--- src/rtl/hack_mem_pkg.sv ---
// Shared types for the HACK data RAM arbiter: bus widths, requester
// ownership encoding and the read-return tag carried down the latency pipe.
package hack_mem_pkg;

   localparam int unsigned ADDR_W = 15;
   localparam int unsigned DATA_W = 16;

   typedef enum logic {
      OWN_CPU = 1'b0,
      OWN_VID = 1'b1
   } owner_e;

   typedef struct packed {
      logic   valid;
      owner_e owner;
   } rd_tag_t;

   localparam rd_tag_t TAG_NONE = '{valid: 1'b0, owner: OWN_CPU};

endpackage

--- src/rtl/hack_ram_arbiter_if.sv ---
// Bundle of the CPU port, video port and RAM macro signals around the arbiter.
// slave = arbiter view, master = surrounding CPU/screen/RAM view.
interface hack_ram_arbiter_if;
   import hack_mem_pkg::*;

   logic              cpu_req;
   logic              cpu_load;
   logic [ADDR_W-1:0] cpu_addr;
   logic [DATA_W-1:0] cpu_in;
   logic              cpu_gnt;
   logic              cpu_rvalid;
   logic [DATA_W-1:0] cpu_out;

   logic              vid_req;
   logic [ADDR_W-1:0] vid_addr;
   logic              vid_gnt;
   logic              vid_rvalid;
   logic [DATA_W-1:0] vid_out;

   logic [ADDR_W-1:0] ram_addr;
   logic              ram_load;
   logic [DATA_W-1:0] ram_in;
   logic [DATA_W-1:0] ram_out;

   modport slave (
      input  cpu_req, cpu_load, cpu_addr, cpu_in,
      output cpu_gnt, cpu_rvalid, cpu_out,
      input  vid_req, vid_addr,
      output vid_gnt, vid_rvalid, vid_out,
      output ram_addr, ram_load, ram_in,
      input  ram_out
   );

   modport master (
      output cpu_req, cpu_load, cpu_addr, cpu_in,
      input  cpu_gnt, cpu_rvalid, cpu_out,
      output vid_req, vid_addr,
      input  vid_gnt, vid_rvalid, vid_out,
      input  ram_addr, ram_load, ram_in,
      output ram_out
   );

endinterface

--- src/rtl/hack_ram_arbiter_tag_pipe.sv ---
// Read-return tag shift register; its tail lines up with the RAM read data
// DEPTH cycles after the access was issued.
module hack_rd_tag_pipe
   import hack_mem_pkg::*;
#(
   parameter int unsigned DEPTH = 1
) (
   input  logic    clk,
   input  logic    reset,
   input  rd_tag_t tag_i,
   output rd_tag_t tag_o
);

   rd_tag_t stage_q [DEPTH];

   always_ff @(posedge clk) begin
      if (reset) begin
         for (int unsigned i = 0; i < DEPTH; i++) begin
            stage_q[i] <= TAG_NONE;
         end
      end else begin
         stage_q[0] <= tag_i;
         for (int unsigned i = 1; i < DEPTH; i++) begin
            stage_q[i] <= stage_q[i-1];
         end
      end
   end

   assign tag_o = stage_q[DEPTH-1];

endmodule

--- src/rtl/hack_ram_arbiter.sv ---
// Single-port HACK data RAM arbiter: CPU priority with a video starvation
// guard, one access per cycle, tagged in-order read return.
module hack_ram_arbiter
   import hack_mem_pkg::*;
#(
   parameter int unsigned RD_LAT       = 1,
   parameter int unsigned VID_MAX_WAIT = 4
) (
   input  logic               clk,
   input  logic               reset,
   hack_ram_arbiter_if.slave  bus
);

   localparam logic [3:0] WAIT_MAX = 4'(VID_MAX_WAIT);

   logic [3:0]        wait_cnt_q, wait_cnt_d;
   logic [ADDR_W-1:0] ram_addr_q, ram_addr_d;
   logic [DATA_W-1:0] cpu_out_q, vid_out_q;
   logic              force_vid, cpu_gnt, vid_gnt;
   logic              cpu_rvalid, vid_rvalid;
   rd_tag_t           tag_in, tag_tail;

   always_comb begin
      force_vid = !reset && bus.vid_req && (wait_cnt_q == WAIT_MAX);
      cpu_gnt   = !reset && bus.cpu_req && !force_vid;
      vid_gnt   = !reset && bus.vid_req && (force_vid || !bus.cpu_req);

      // With no grant the address bus parks on the last issued address.
      ram_addr_d = ram_addr_q;
      if (cpu_gnt) begin
         ram_addr_d = bus.cpu_addr;
      end else if (vid_gnt) begin
         ram_addr_d = bus.vid_addr;
      end

      wait_cnt_d = wait_cnt_q;
      if (!bus.vid_req || vid_gnt) begin
         wait_cnt_d = 4'd0;
      end else if (wait_cnt_q < WAIT_MAX) begin
         wait_cnt_d = wait_cnt_q + 4'd1;
      end

      tag_in = TAG_NONE;
      if (cpu_gnt && !bus.cpu_load) begin
         tag_in = '{valid: 1'b1, owner: OWN_CPU};
      end else if (vid_gnt) begin
         tag_in = '{valid: 1'b1, owner: OWN_VID};
      end

      cpu_rvalid = !reset && tag_tail.valid && (tag_tail.owner == OWN_CPU);
      vid_rvalid = !reset && tag_tail.valid && (tag_tail.owner == OWN_VID);
   end

   hack_rd_tag_pipe #(
      .DEPTH (RD_LAT)
   ) u_tag_pipe (
      .clk   (clk),
      .reset (reset),
      .tag_i (tag_in),
      .tag_o (tag_tail)
   );

   always_ff @(posedge clk) begin
      if (reset) begin
         wait_cnt_q <= 4'd0;
         ram_addr_q <= '0;
         cpu_out_q  <= '0;
         vid_out_q  <= '0;
      end else begin
         wait_cnt_q <= wait_cnt_d;
         ram_addr_q <= ram_addr_d;
         if (cpu_rvalid) cpu_out_q <= bus.ram_out;
         if (vid_rvalid) vid_out_q <= bus.ram_out;
      end
   end

   assign bus.cpu_gnt    = cpu_gnt;
   assign bus.vid_gnt    = vid_gnt;
   assign bus.ram_addr   = reset ? '0 : ram_addr_d;
   assign bus.ram_load   = cpu_gnt && bus.cpu_load;
   assign bus.ram_in     = cpu_gnt ? bus.cpu_in : '0;
   assign bus.cpu_rvalid = cpu_rvalid;
   assign bus.vid_rvalid = vid_rvalid;
   // Read data is presented in the rvalid cycle itself, then held.
   assign bus.cpu_out    = cpu_rvalid ? bus.ram_out : cpu_out_q;
   assign bus.vid_out    = vid_rvalid ? bus.ram_out : vid_out_q;

endmodule

--- src/flat_wrapper.sv ---
// flat-port wrapper written by rule: the top's interface ports become plain ports
module hack_ram_arbiter_flat import hack_mem_pkg::*;
#(
   parameter int unsigned RD_LAT       = 1,
   parameter int unsigned VID_MAX_WAIT = 4
)
  (clk, reset, bus_cpu_req, bus_cpu_load, bus_cpu_addr, bus_cpu_in, bus_cpu_gnt, bus_cpu_rvalid, bus_cpu_out, bus_vid_req, bus_vid_addr, bus_vid_gnt, bus_vid_rvalid, bus_vid_out, bus_ram_addr, bus_ram_load, bus_ram_in, bus_ram_out);
  hack_ram_arbiter_if bus_i ();
  input  logic clk;
  input  logic reset;
  input wire logic [$bits(bus_i.cpu_req)-1:0] bus_cpu_req;
  input wire logic [$bits(bus_i.cpu_load)-1:0] bus_cpu_load;
  input wire logic [$bits(bus_i.cpu_addr)-1:0] bus_cpu_addr;
  input wire logic [$bits(bus_i.cpu_in)-1:0] bus_cpu_in;
  output wire logic [$bits(bus_i.cpu_gnt)-1:0] bus_cpu_gnt;
  output wire logic [$bits(bus_i.cpu_rvalid)-1:0] bus_cpu_rvalid;
  output wire logic [$bits(bus_i.cpu_out)-1:0] bus_cpu_out;
  input wire logic [$bits(bus_i.vid_req)-1:0] bus_vid_req;
  input wire logic [$bits(bus_i.vid_addr)-1:0] bus_vid_addr;
  output wire logic [$bits(bus_i.vid_gnt)-1:0] bus_vid_gnt;
  output wire logic [$bits(bus_i.vid_rvalid)-1:0] bus_vid_rvalid;
  output wire logic [$bits(bus_i.vid_out)-1:0] bus_vid_out;
  output wire logic [$bits(bus_i.ram_addr)-1:0] bus_ram_addr;
  output wire logic [$bits(bus_i.ram_load)-1:0] bus_ram_load;
  output wire logic [$bits(bus_i.ram_in)-1:0] bus_ram_in;
  input wire logic [$bits(bus_i.ram_out)-1:0] bus_ram_out;
  assign bus_i.cpu_req = bus_cpu_req;
  assign bus_i.cpu_load = bus_cpu_load;
  assign bus_i.cpu_addr = bus_cpu_addr;
  assign bus_i.cpu_in = bus_cpu_in;
  assign bus_cpu_gnt = bus_i.cpu_gnt;
  assign bus_cpu_rvalid = bus_i.cpu_rvalid;
  assign bus_cpu_out = bus_i.cpu_out;
  assign bus_i.vid_req = bus_vid_req;
  assign bus_i.vid_addr = bus_vid_addr;
  assign bus_vid_gnt = bus_i.vid_gnt;
  assign bus_vid_rvalid = bus_i.vid_rvalid;
  assign bus_vid_out = bus_i.vid_out;
  assign bus_ram_addr = bus_i.ram_addr;
  assign bus_ram_load = bus_i.ram_load;
  assign bus_ram_in = bus_i.ram_in;
  assign bus_i.ram_out = bus_ram_out;
  hack_ram_arbiter #(.RD_LAT(RD_LAT), .VID_MAX_WAIT(VID_MAX_WAIT)) u_core (.clk(clk), .reset(reset), .bus(bus_i));
endmodule
--- config.mk ---
export PLATFORM = asap7
export DESIGN_NAME = hack_ram_arbiter_flat
export DESIGN_NICKNAME = d
export VERILOG_FILES = /design/src/rtl/hack_mem_pkg.sv /design/src/rtl/hack_ram_arbiter_if.sv /design/src/rtl/hack_ram_arbiter_tag_pipe.sv /design/src/rtl/hack_ram_arbiter.sv /design/src/flat_wrapper.sv
export SDC_FILE = /design/constraint.sdc
export NUM_CORES = 1
export LEC_CHECK = 0
export BUFFER_PORTS_ARGS = -buffer_cell BUFx2_ASAP7_75t_R
export CORE_ASPECT_RATIO = 0.7
export CORE_MARGIN = 1.2
export CORE_UTILIZATION = 54
export CORNER = BC
export DETAILED_ROUTE_END_ITERATION = 10
export PLACE_DENSITY = 0.94
export SLEW_MARGIN = 20
export SYNTH_ARGS = -nofsm -noshare
export SYNTH_HDL_FRONTEND = slang
export SYNTH_SLANG_ARGS = --single-unit
--- constraint.sdc ---
# times in ps, capacitances in fF
create_clock -name clk -period 580 [get_ports clk]
set_input_delay 145 -clock clk [delete_from_list [all_inputs] [get_ports clk]]
set_output_delay 145 -clock clk [all_outputs]
set_load 0.5 [all_outputs]
After elaboration in Yosys (flattened, before gate mapping)
Memories as Yosys holds them, arrays and structs flattened.
Cells that the tools add are included.
{"block": "word_totals", "ff_bits": 51, "elab_cells": 41, "out_inout_bits": 68, "inputBits": 67, "ramBits": 2, "mem_count": 1}
{"block": "classes", "bitwise": 1, "addsub": 1, "n_lt_le_gt_ge": 1, "n_reduce_logical": 19, "mux": 13, "n_eq_ne": 1}
{"memory": "u_core.u_tag_pipe.stage_q", "depth": 1, "width": 2, "rd": 1, "rd_ports_with_merged_regs": 0, "write_ports": 1, "line": "hack_ram_arbiter_tag_pipe.sv:14", "source": "rd_tag_t stage_q [DEPTH];"}
{"operator": "$mux 16", "count": 3}
{"operator": "$mux 15", "count": 3}
{"operator": "$logic_and 1x1->1", "count": 10}
{"operator": "$mux 2", "count": 3}
{"operator": "$logic_not 1->1", "count": 5}
{"operator": "$add 4x1->4 const B", "count": 1}
{"operator": "$eq 4x3->1 const B", "count": 1}
{"operator": "$lt 4x3->1 const B", "count": 1}
{"operator": "$mux 1", "count": 4}
{"operator": "$reduce_or 2->1", "count": 2}
{"operator": "$logic_or 1x1->1", "count": 2}
{"operator": "$not 1->1", "count": 1}

Longest topological paths before layout
Gate-level depths: netlist of run 1.
{"block": "logic_depth", "ltp_word": 8, "mapped_depth": 7, "ltp_nobuf": 5}

By module
Synthesis of run 1 repeated with hierarchy kept, for this count alone.
{"block": "hier_totals", "hier_cells": 315, "hier_area_um2": 40.532}
{"module": "hack_ram_arbiter", "area_per_inst_um2": 39.512, "instances": 1, "seq_area_each_um2": 14.872, "cells_each": 308}
{"module": "hack_rd_tag_pipe", "area_per_inst_um2": 1.021, "instances": 1, "seq_area_each_um2": 0.583, "cells_each": 7}

Worst setup path after synthesis of run 1
Ideal clock, no wire load.
{"block": "synth_timing", "path_kind": "input-to-output", "start": "input reset", "end": "output bus_ram_addr[10]", "path_stages": 6, "n_path_buf": 3, "arrival_time_ps": 258.6, "setup_slack_ps": 176.4, "t_required_ps": 435.0, "cell_sequence": "BUFx6f -> OR5x1 -> BUFx6f -> AND2x4 -> BUFx6f -> AO21x2"}
{"block": "synth_between", "elab_chain_len": 8, "elab_cells_between_ends": 11, "cone_classes": "mux: 3; reduce/logical: 8"}
{"element": "start: declaration", "line": "flat_wrapper.sv:10", "source": "input logic reset;"}
{"element": "$logic_not 1->1", "line": "hack_ram_arbiter.sv:24, hack_ram_arbiter.sv:25, hack_ram_arbiter.sv:26"}
{"element": "$logic_and 1x1->1", "line": "hack_ram_arbiter.sv:24, hack_ram_arbiter.sv:26"}
{"element": "$logic_and 1x1->1", "line": "hack_ram_arbiter.sv:24", "source": "force_vid = !reset && bus.vid_req && (wait_cnt_q == WAIT_MAX);"}
{"element": "$logic_or 1x1->1", "line": "hack_ram_arbiter.sv:26", "source": "vid_gnt = !reset && bus.vid_req && (force_vid || !bus.cpu_req);"}
{"element": "$logic_and 1x1->1", "line": "hack_ram_arbiter.sv:26"}
{"element": "$mux 15", "line": "hack_ram_arbiter.sv:32", "source": "end else if (vid_gnt) begin"}
{"element": "$mux 15", "line": "hack_ram_arbiter.sv:30", "source": "if (cpu_gnt) begin"}
{"element": "$mux 15 *", "line": "hack_ram_arbiter.sv:79", "source": "assign bus.ram_addr = reset ? '0 : ram_addr_d;"}
{"element": "end: declaration", "line": "flat_wrapper.sv:23", "source": "output wire logic [$bits(bus_i.ram_addr)-1:0] bus_ram_addr;"}
Mark *: on every way between the ends. The rest lies on a longest branch, timed or not.

Final worst setup path of run 1
{"block": "layout_timing", "start": "input reset", "end": "output bus_ram_addr[8]"}
The elaborated chain is that of the path after synthesis.

==> results of run 1 <==
power by group:
group          leakage (nW)  switching (mW)  internal, mW
registers              8.66         0.00269         0.144
clock network         0.810          0.0460        0.0401
logic                  25.2          0.0248        0.0334
total                  34.7          0.0735         0.217
state kept, by name, indices dropped and copies added, names as in the netlist:
signal                     flops
u_core.cpu_out_q              16
u_core.wait_cnt_q              4
u_core.vid_out_q              16
u_core.ram_addr_q             15
u_core.u_tag_pipe.stage_q      2
cells in the mapped netlist (2+ instances only):
cell type and instances:
OR2x2 15, OA21x2 48, INVx1 8, BUFx12f 2, BUFx4f 2, BUFx6f 4
AO21x2 10, AO21x1 5, AND2x4 14, AOI211x1 14, NOR2x1 17, XNOR2x2 2
DFFHQNx1 53, AND2x2 22, NAND2x1 33, AND3x1 36, BUFx2 15, BUFx3 3
OA211x2 3
through the flow:
step / hold WS (ps) / std cells / utilization, % / cell area [sq um]
2_1_floorplan: 48.14 / 313 / - / 41.60
3_3_place_gp: 49.91 / 479 / 69.31 / 50.71
3_5_place_dp: 50.43 / 479 / 69.31 / 50.71
4_1_cts: 52.14 / 487 / 70.67 / 51.70
5_1_grt: 53.95 / 487 / 70.67 / 51.70
6_report: 51.80 / 487 / 70.67 / 51.70
placed cells by master (no fill, tap or decap), types with 3 or more instances in the layout:
cell      netlist  layout
BUFx2          15     139
DFFHQNx1       53      53
OA21x2         48      48
AND3x1         36      36
NAND2x1        33      33
AND2x2         22      22
NOR2x1         17      17
OR2x2          15      15
AND2x4         14      14
AOI211x1       14      14
AO21x2         10      10
INVx1           8       8
BUFx3           3       6
AO21x1          5       5
OA211x2         3       3
critical path: stages:
cell and delay [ps]:
BUFx2 36, INVx1 57, BUFx3 38, AND2x2 20, AO21x2 17, BUFx2 13
area by class of cell:
type,count,area (sq um)
multi-input combinational,225,23.02
fill,385,21.46
sequential,53,15.45
timing repair buffer,140,10.29
tap,52,1.516
clock buffer,7,0.9185
inverter,9,0.4228
clock inverter,1,0.07290
worst min-delay path by stage:
| stage | from | to | cells after the start |
|---|---|---|---|
| 4_1_cts | u_core.wait_cnt_q[3] | u_core.wait_cnt_q[3] | 2 |
| 3_3_place_gp | u_core.wait_cnt_q[3] | u_core.wait_cnt_q[3] | 2 |
| 5_1_grt | u_core.wait_cnt_q[3] | u_core.wait_cnt_q[3] | 2 |
| 6_report | u_core.wait_cnt_q[3] | u_core.wait_cnt_q[3] | 2 |
| 3_5_place_dp | u_core.wait_cnt_q[3] | u_core.wait_cnt_q[3] | 2 |
| 2_1_floorplan | u_core.wait_cnt_q[3] | u_core.wait_cnt_q[3] | 2 |
kinds of logic (layout without fill, tap and decap cells):
group                     Yosys count  in the layout
and+or+nand+nor                   142            142
xor gates and xnor gates            2              2
AOI/OAI and AO/OA                  81             81
buffers and inverters              35            157
DFF                                53             53
metal layers:
layer  up-vias  share of wire (%)  track usage, %
M4         113                9.5           3.343
M3         233                 46           17.52
M1        1287                  -               -
M2        1627                 34           18.67
M6           0               0.10               0
M7           -                  0               0
M5           4                9.8           5.227
==> metrics, run 1 <==
outcome complete, no violations; # DRC 0; syn_nets 380; CTS resizes 0; final period utilization 82.44%; grt ovf 0; final WL 953 microns; Initial DRC Count 73; Routed WL per cell 1.957 microns; Yosys reg bits 53; Final #Nets 501; asr flop ratio synth 0%; Final Setup Violations 0; Ports 135; WL M3 441 microns; HP Class flop to flop; Pleak 34.70 nW; H-tree levels 2; RR Endpoint u_core.vid_out_q[11]; max_cap viols 0; Die Height 9.743 microns; Min Clock Period, post-route 478.2 ps; Die X 12.89 microns; compound-gate portion of the synthesized area 22.36%; maximum clock insertion buffer count 2; Final Power 0.2907 mW; CTS Root Cell BUFx2; global router's overall resource usage 9.150%; register-to-register setup slack 357 ps; vias post-DR 3,264; cells on worst reg2reg path 5; CP Class input port to primary output; antenna-violating nets left 0; unrepaired setup endpoints after global routing false; Yosys cell types 26; first-pass detailed-route iteration total 4; Clock Skew 4.048 ps; Final Slew Violations 0; share of cells above drive strength 1 60.92%; clock slew at reported path FFs 34 ps; cts bufs inserted 5; PwrDens 5623 nW/um^2; M2 WL 325 microns; Core Rows 26; crit path capture bus_ram_addr[8]; largest family of logic cells by synthesized area simple AND/OR/NAND/NOR gates; Clk Latency, worst-skew pair 43 ps; post-synth top area cell DFFHQNx1; largest net degree at the start of global routing 34; Syn. warnings 1; cts hold-fix bufs 0; DR WL M4 91 microns; Layout area overhead 24.29%; Tightest Pin Transition 106.7 ps; CP Launch Point reset; vias in the first global route 3,078; first-pass GRT wire length 1504 microns; clock sink total 53; crit-path max FO 19; Final TNS setup 0 ps; routability cong. 0.5680; top cells by area, synth DFFHQNx1 (37%), OA21x2 (12%), AND3x1 (7.6%); adder-cell share of the synthesized area 0%; worst path required time 435 ps; slew margin rel. 66.65%; initial core utilization 56.86%; Mapped Cells 313; maximum vdd drop 0.002315 V; CTS tree built; die area 125.6 sq um; setup ws final 101.8 ps; Syn Std Cell Area 41.60 sq um; Synth top area share 37.15%; simple-gate share of the synthesized area 32.21%; Core Region 73.16 sq um; Port Buf Inserts 134; Mapped Avg Cell Area 0.1329 sq um; Ant. Diodes 0; Primary FF master, synth DFFHQNx1; crit path DAT 333 ps; crit end category primary output; vias per cell 6.702; Hold Fails Final Rpt 0; sequential-to-total area share from yosys stat 37.15%; fmax 2091 MHz; RR Startpoint u_core.u_tag_pipe.stage_q[0][0]; startpoint types input port; Post-DP HPWL 756.3 microns; Post-CTS Setup Bufs 0; pre-CTS setup slack 101.7 ps; XOR/XNOR Fraction of Synth Area 0.7711%
Note: power is estimated with default switching activity, not from simulation.
==> inputs of run 2 (changes only) <==
--- a/config.mk
+++ b/config.mk
@@ -5,13 +5,14 @@
 export SDC_FILE = /design/constraint.sdc
 export NUM_CORES = 1
 export LEC_CHECK = 0
+export ABC_AREA = 1
 export BUFFER_PORTS_ARGS = -buffer_cell BUFx2_ASAP7_75t_R
 export CORE_ASPECT_RATIO = 0.7
 export CORE_MARGIN = 1.2
-export CORE_UTILIZATION = 54
+export CORE_UTILIZATION = 48
 export CORNER = BC
 export DETAILED_ROUTE_END_ITERATION = 10
-export PLACE_DENSITY = 0.94
+export PLACE_DENSITY = 0.87
 export SLEW_MARGIN = 20
 export SYNTH_ARGS = -nofsm -noshare
 export SYNTH_HDL_FRONTEND = slang
==> constraint.sdc (replaced) <==
# times in ps, capacitances in fF
create_clock -name clk -period 450 [get_ports clk]
set_input_delay 112.5 -clock clk [delete_from_list [all_inputs] [get_ports clk]]
set_output_delay 112.5 -clock clk [all_outputs]
set_load 0.5 [all_outputs]
==> metrics, run 2 <==
outcome complete, no violations (unchanged); register area 15.45 sq um (unchanged); syn_nets 364 (was 380); adder-cell share of the synthesized area 0% (unchanged); fmax 2538 MHz; cts bufs inserted 5 (unchanged); Final Cell Area 48.78 sq um (was 51.70 sq um); maximum clock insertion buffer count 2 (unchanged); Final Setup Violations 0 (unchanged); Primary FF master, synth DFFHQNx1 (unchanged); fin cells 478 (was 487); vias post-DR 2,935 (was 3,264); largest family of logic cells by synthesized area simple AND/OR/NAND/NOR gates (unchanged); Mapped Avg Cell Area 0.1253 sq um (was 0.1329 sq um); clock sink total 53 (unchanged); most common cell after layout, fill and taps aside BUFx2 (unchanged); final period utilization 87.56%; unrepaired setup endpoints after global routing false (unchanged); Core Region 73.54 sq um (was 73.16 sq um); final WL 816 microns (was 953 microns); top-count cell post-synth DFFHQNx1 (unchanged); commonest non-fill, non-tap cells in the layout BUFx2 (139), DFFHQNx1 (53), AND2x2 (50) (was BUFx2 (139), DFFHQNx1 (53), OA21x2 (48)); Post-synth top cells DFFHQNx1 (53), AND2x2 (50), NOR2x1 (45) (was DFFHQNx1 (53), OA21x2 (48), AND3x1 (36)); Final Slew Violations 0 (unchanged); PwrDens 8029 nW/um^2 (was 5623 nW/um^2); Clk Latency, worst-skew pair 43 ps (about the same); Core Rows 26 (unchanged); CTS tree built (unchanged); Initial DRC Count 63 (was 73); Layout area overhead 31.06% (was 24.29%); Pleak 31.57 nW (was 34.70 nW); first-pass detailed-route iteration total 2 (was 4); worst path required time 338 ps (was 435 ps); Final TNS setup 0 ps (unchanged); top cells by area, synth DFFHQNx1 (42%), AND2x2 (12%), NOR2x1 (11%) (was DFFHQNx1 (37%), OA21x2 (12%), AND3x1 (7.6%)); slew margin rel. 54.73% (was 66.65%); Ant. Diodes 0 (unchanged); Critical Path, Cell by Cell BUFx2 > INVx2 > AND2x4 > INVx2 > OAI21x1 > NOR2x2 > INVx3 > AOI21x1 > BUFx2 (was BUFx2 > INVx1 > BUFx3 > AND2x2 > AO21x2 > BUFx2); CTS Root Cell BUFx2 (unchanged); biggest regs u_core.cpu_out_q (16), u_core.vid_out_q (16), u_core.ram_addr_q (15) (unchanged); Routed WL per cell 1.707 microns (was 1.957 microns); Clock Skew 4.048 ps (about the same); crit-path max FO 19 (unchanged); simple-gate share of the synthesized area 33.25% (was 32.21%); Synth top area share 41.52% (was 37.15%); share of cells above drive strength 1 48.59% (was 60.92%); asr flop ratio synth 0% (unchanged); largest net degree at the start of global routing 54 (was 34); cts hold-fix bufs 0 (unchanged); # DRC 0 (unchanged); Yosys reg bits 53 (unchanged); Final #Nets 492 (was 501); placed cell count 470 (was 479); max_cap viols 0 (unchanged); Yosys cell types 21 (was 26); XOR/XNOR Fraction of Synth Area 0.8617% (was 0.7711%); CP Class input port to primary output (unchanged); Hold Fails Final Rpt 0 (unchanged); Min Clock Period, post-route 394.0 ps; Port Buf Inserts 134 (unchanged); Post-CTS Setup Bufs 0 (unchanged); crit end category primary output (unchanged); die area 126.2 sq um (was 125.6 sq um); Mapped Cells 297 (was 313); compound-gate portion of the synthesized area 18.88% (was 22.36%); Die Height 9.767 microns (was 9.743 microns); grt ovf 0 (unchanged); first-pass GRT wire length 1302 microns (was 1504 microns); vias per cell 6.140 (was 6.702); DP Area 47.52 sq um (was 50.71 sq um); HP Class flop to flop (unchanged); multi-input combinational cell area 19.73 sq um (was 23.02 sq um); crit path DAT 282 ps (was 333 ps); vias in the first global route 2,778 (was 3,078); Syn Std Cell Area 37.22 sq um (was 41.60 sq um); startpoint types input port (unchanged); Die X 12.93 microns (was 12.89 microns); Syn. warnings 1 (unchanged); initial core utilization 50.61% (was 56.86%); Tightest Pin Transition 144.9 ps (was 106.7 ps); Ports 135 (unchanged); Fill cells 384 (was 385); H-tree levels 2 (unchanged); sequential-to-total area share from yosys stat 41.52% (was 37.15%); maximum vdd drop 0.003903 V (was 0.002315 V); antenna-violating nets left 0 (unchanged); routability cong. 0.5267 (was 0.5680); post-synth top area cell DFFHQNx1 (unchanged); CTS resizes 0 (unchanged); CP max-delay cell NOR2x2 (was INVx1); global router's overall resource usage 7.850% (was 9.150%); Layout Utilization 66.34% (was 70.67%); clock slew at reported path FFs 33 ps (was 34 ps); slowest stage delay, CP 27 ps (was 57 ps); Post-DP HPWL 649.6 microns (was 756.3 microns)
run 2: critical path, delay by kind of cell:
kind	cells	cell delay (ps)
AOI/OAI and AO/OA	2	34
buffers and inverters	5	79
and+or+nand+nor	2	50
run 2: kinds of logic after synthesis:
group	after synthesis
and+or+nand+nor	140
DFF	53
buffers and inverters	32
xor gates and xnor gates	2
AOI/OAI and AO/OA	70
run 2: worst paths after layout:
kind / startpoint / end / slack (ps) / depth (start not counted)
worst max-delay path: reset / bus_ram_addr[1] / 56 / 9
worst min-delay path: u_core.wait_cnt_q[2] / u_core.wait_cnt_q[2] / 46 / 1
worst max register to register: u_core.wait_cnt_q[3] / u_core.wait_cnt_q[2] / 255 / 7
worst min register to register: u_core.wait_cnt_q[2] / u_core.wait_cnt_q[2] / 46 / 1
run 2: area by class of cell:
type | instances | share of cell area, %
multi-input combinational | 212 | 40.44
sequential | 53 | 31.68
timing repair buffer | 137 | 20.56
tap | 52 | 3.108
clock buffer | 8 | 2.600
inverter | 16 | 1.614
run 2: power breakdown:
part	switching [mW]	internal, mW	total [mW]
Sequential	0.00281	0.185	0.188
Clock	0.0581	0.0753	0.133
Combinational	0.0336	0.0369	0.0706
run 2: metal layers:
metal / vias to the layer above / GRT usage [%] / wire, microns / part of all wire, %
M1: 1192 / - / - / -
M2: 1460 / 16.60 / 311 / 38
M3: 183 / 13.81 / 348 / 43
M4: 92 / 3.725 / 77 / 9.4
M5: 4 / 4.679 / 79 / 9.7
M6: 4 / 0 / 0 / 0
M7: - / 0 / 0 / 0
run 2: stage by stage:
step                      power, mW  worst slack, ps  hold WS, ps
final                        0.3917            55.98        45.77
after global routing         0.4031            47.65        49.10
after CTS                    0.3936            57.12        46.32
after detailed placement     0.2650            57.48        44.80
after global placement       0.2643            62.71        43.93
after floorplan              0.2355            108.3        42.44
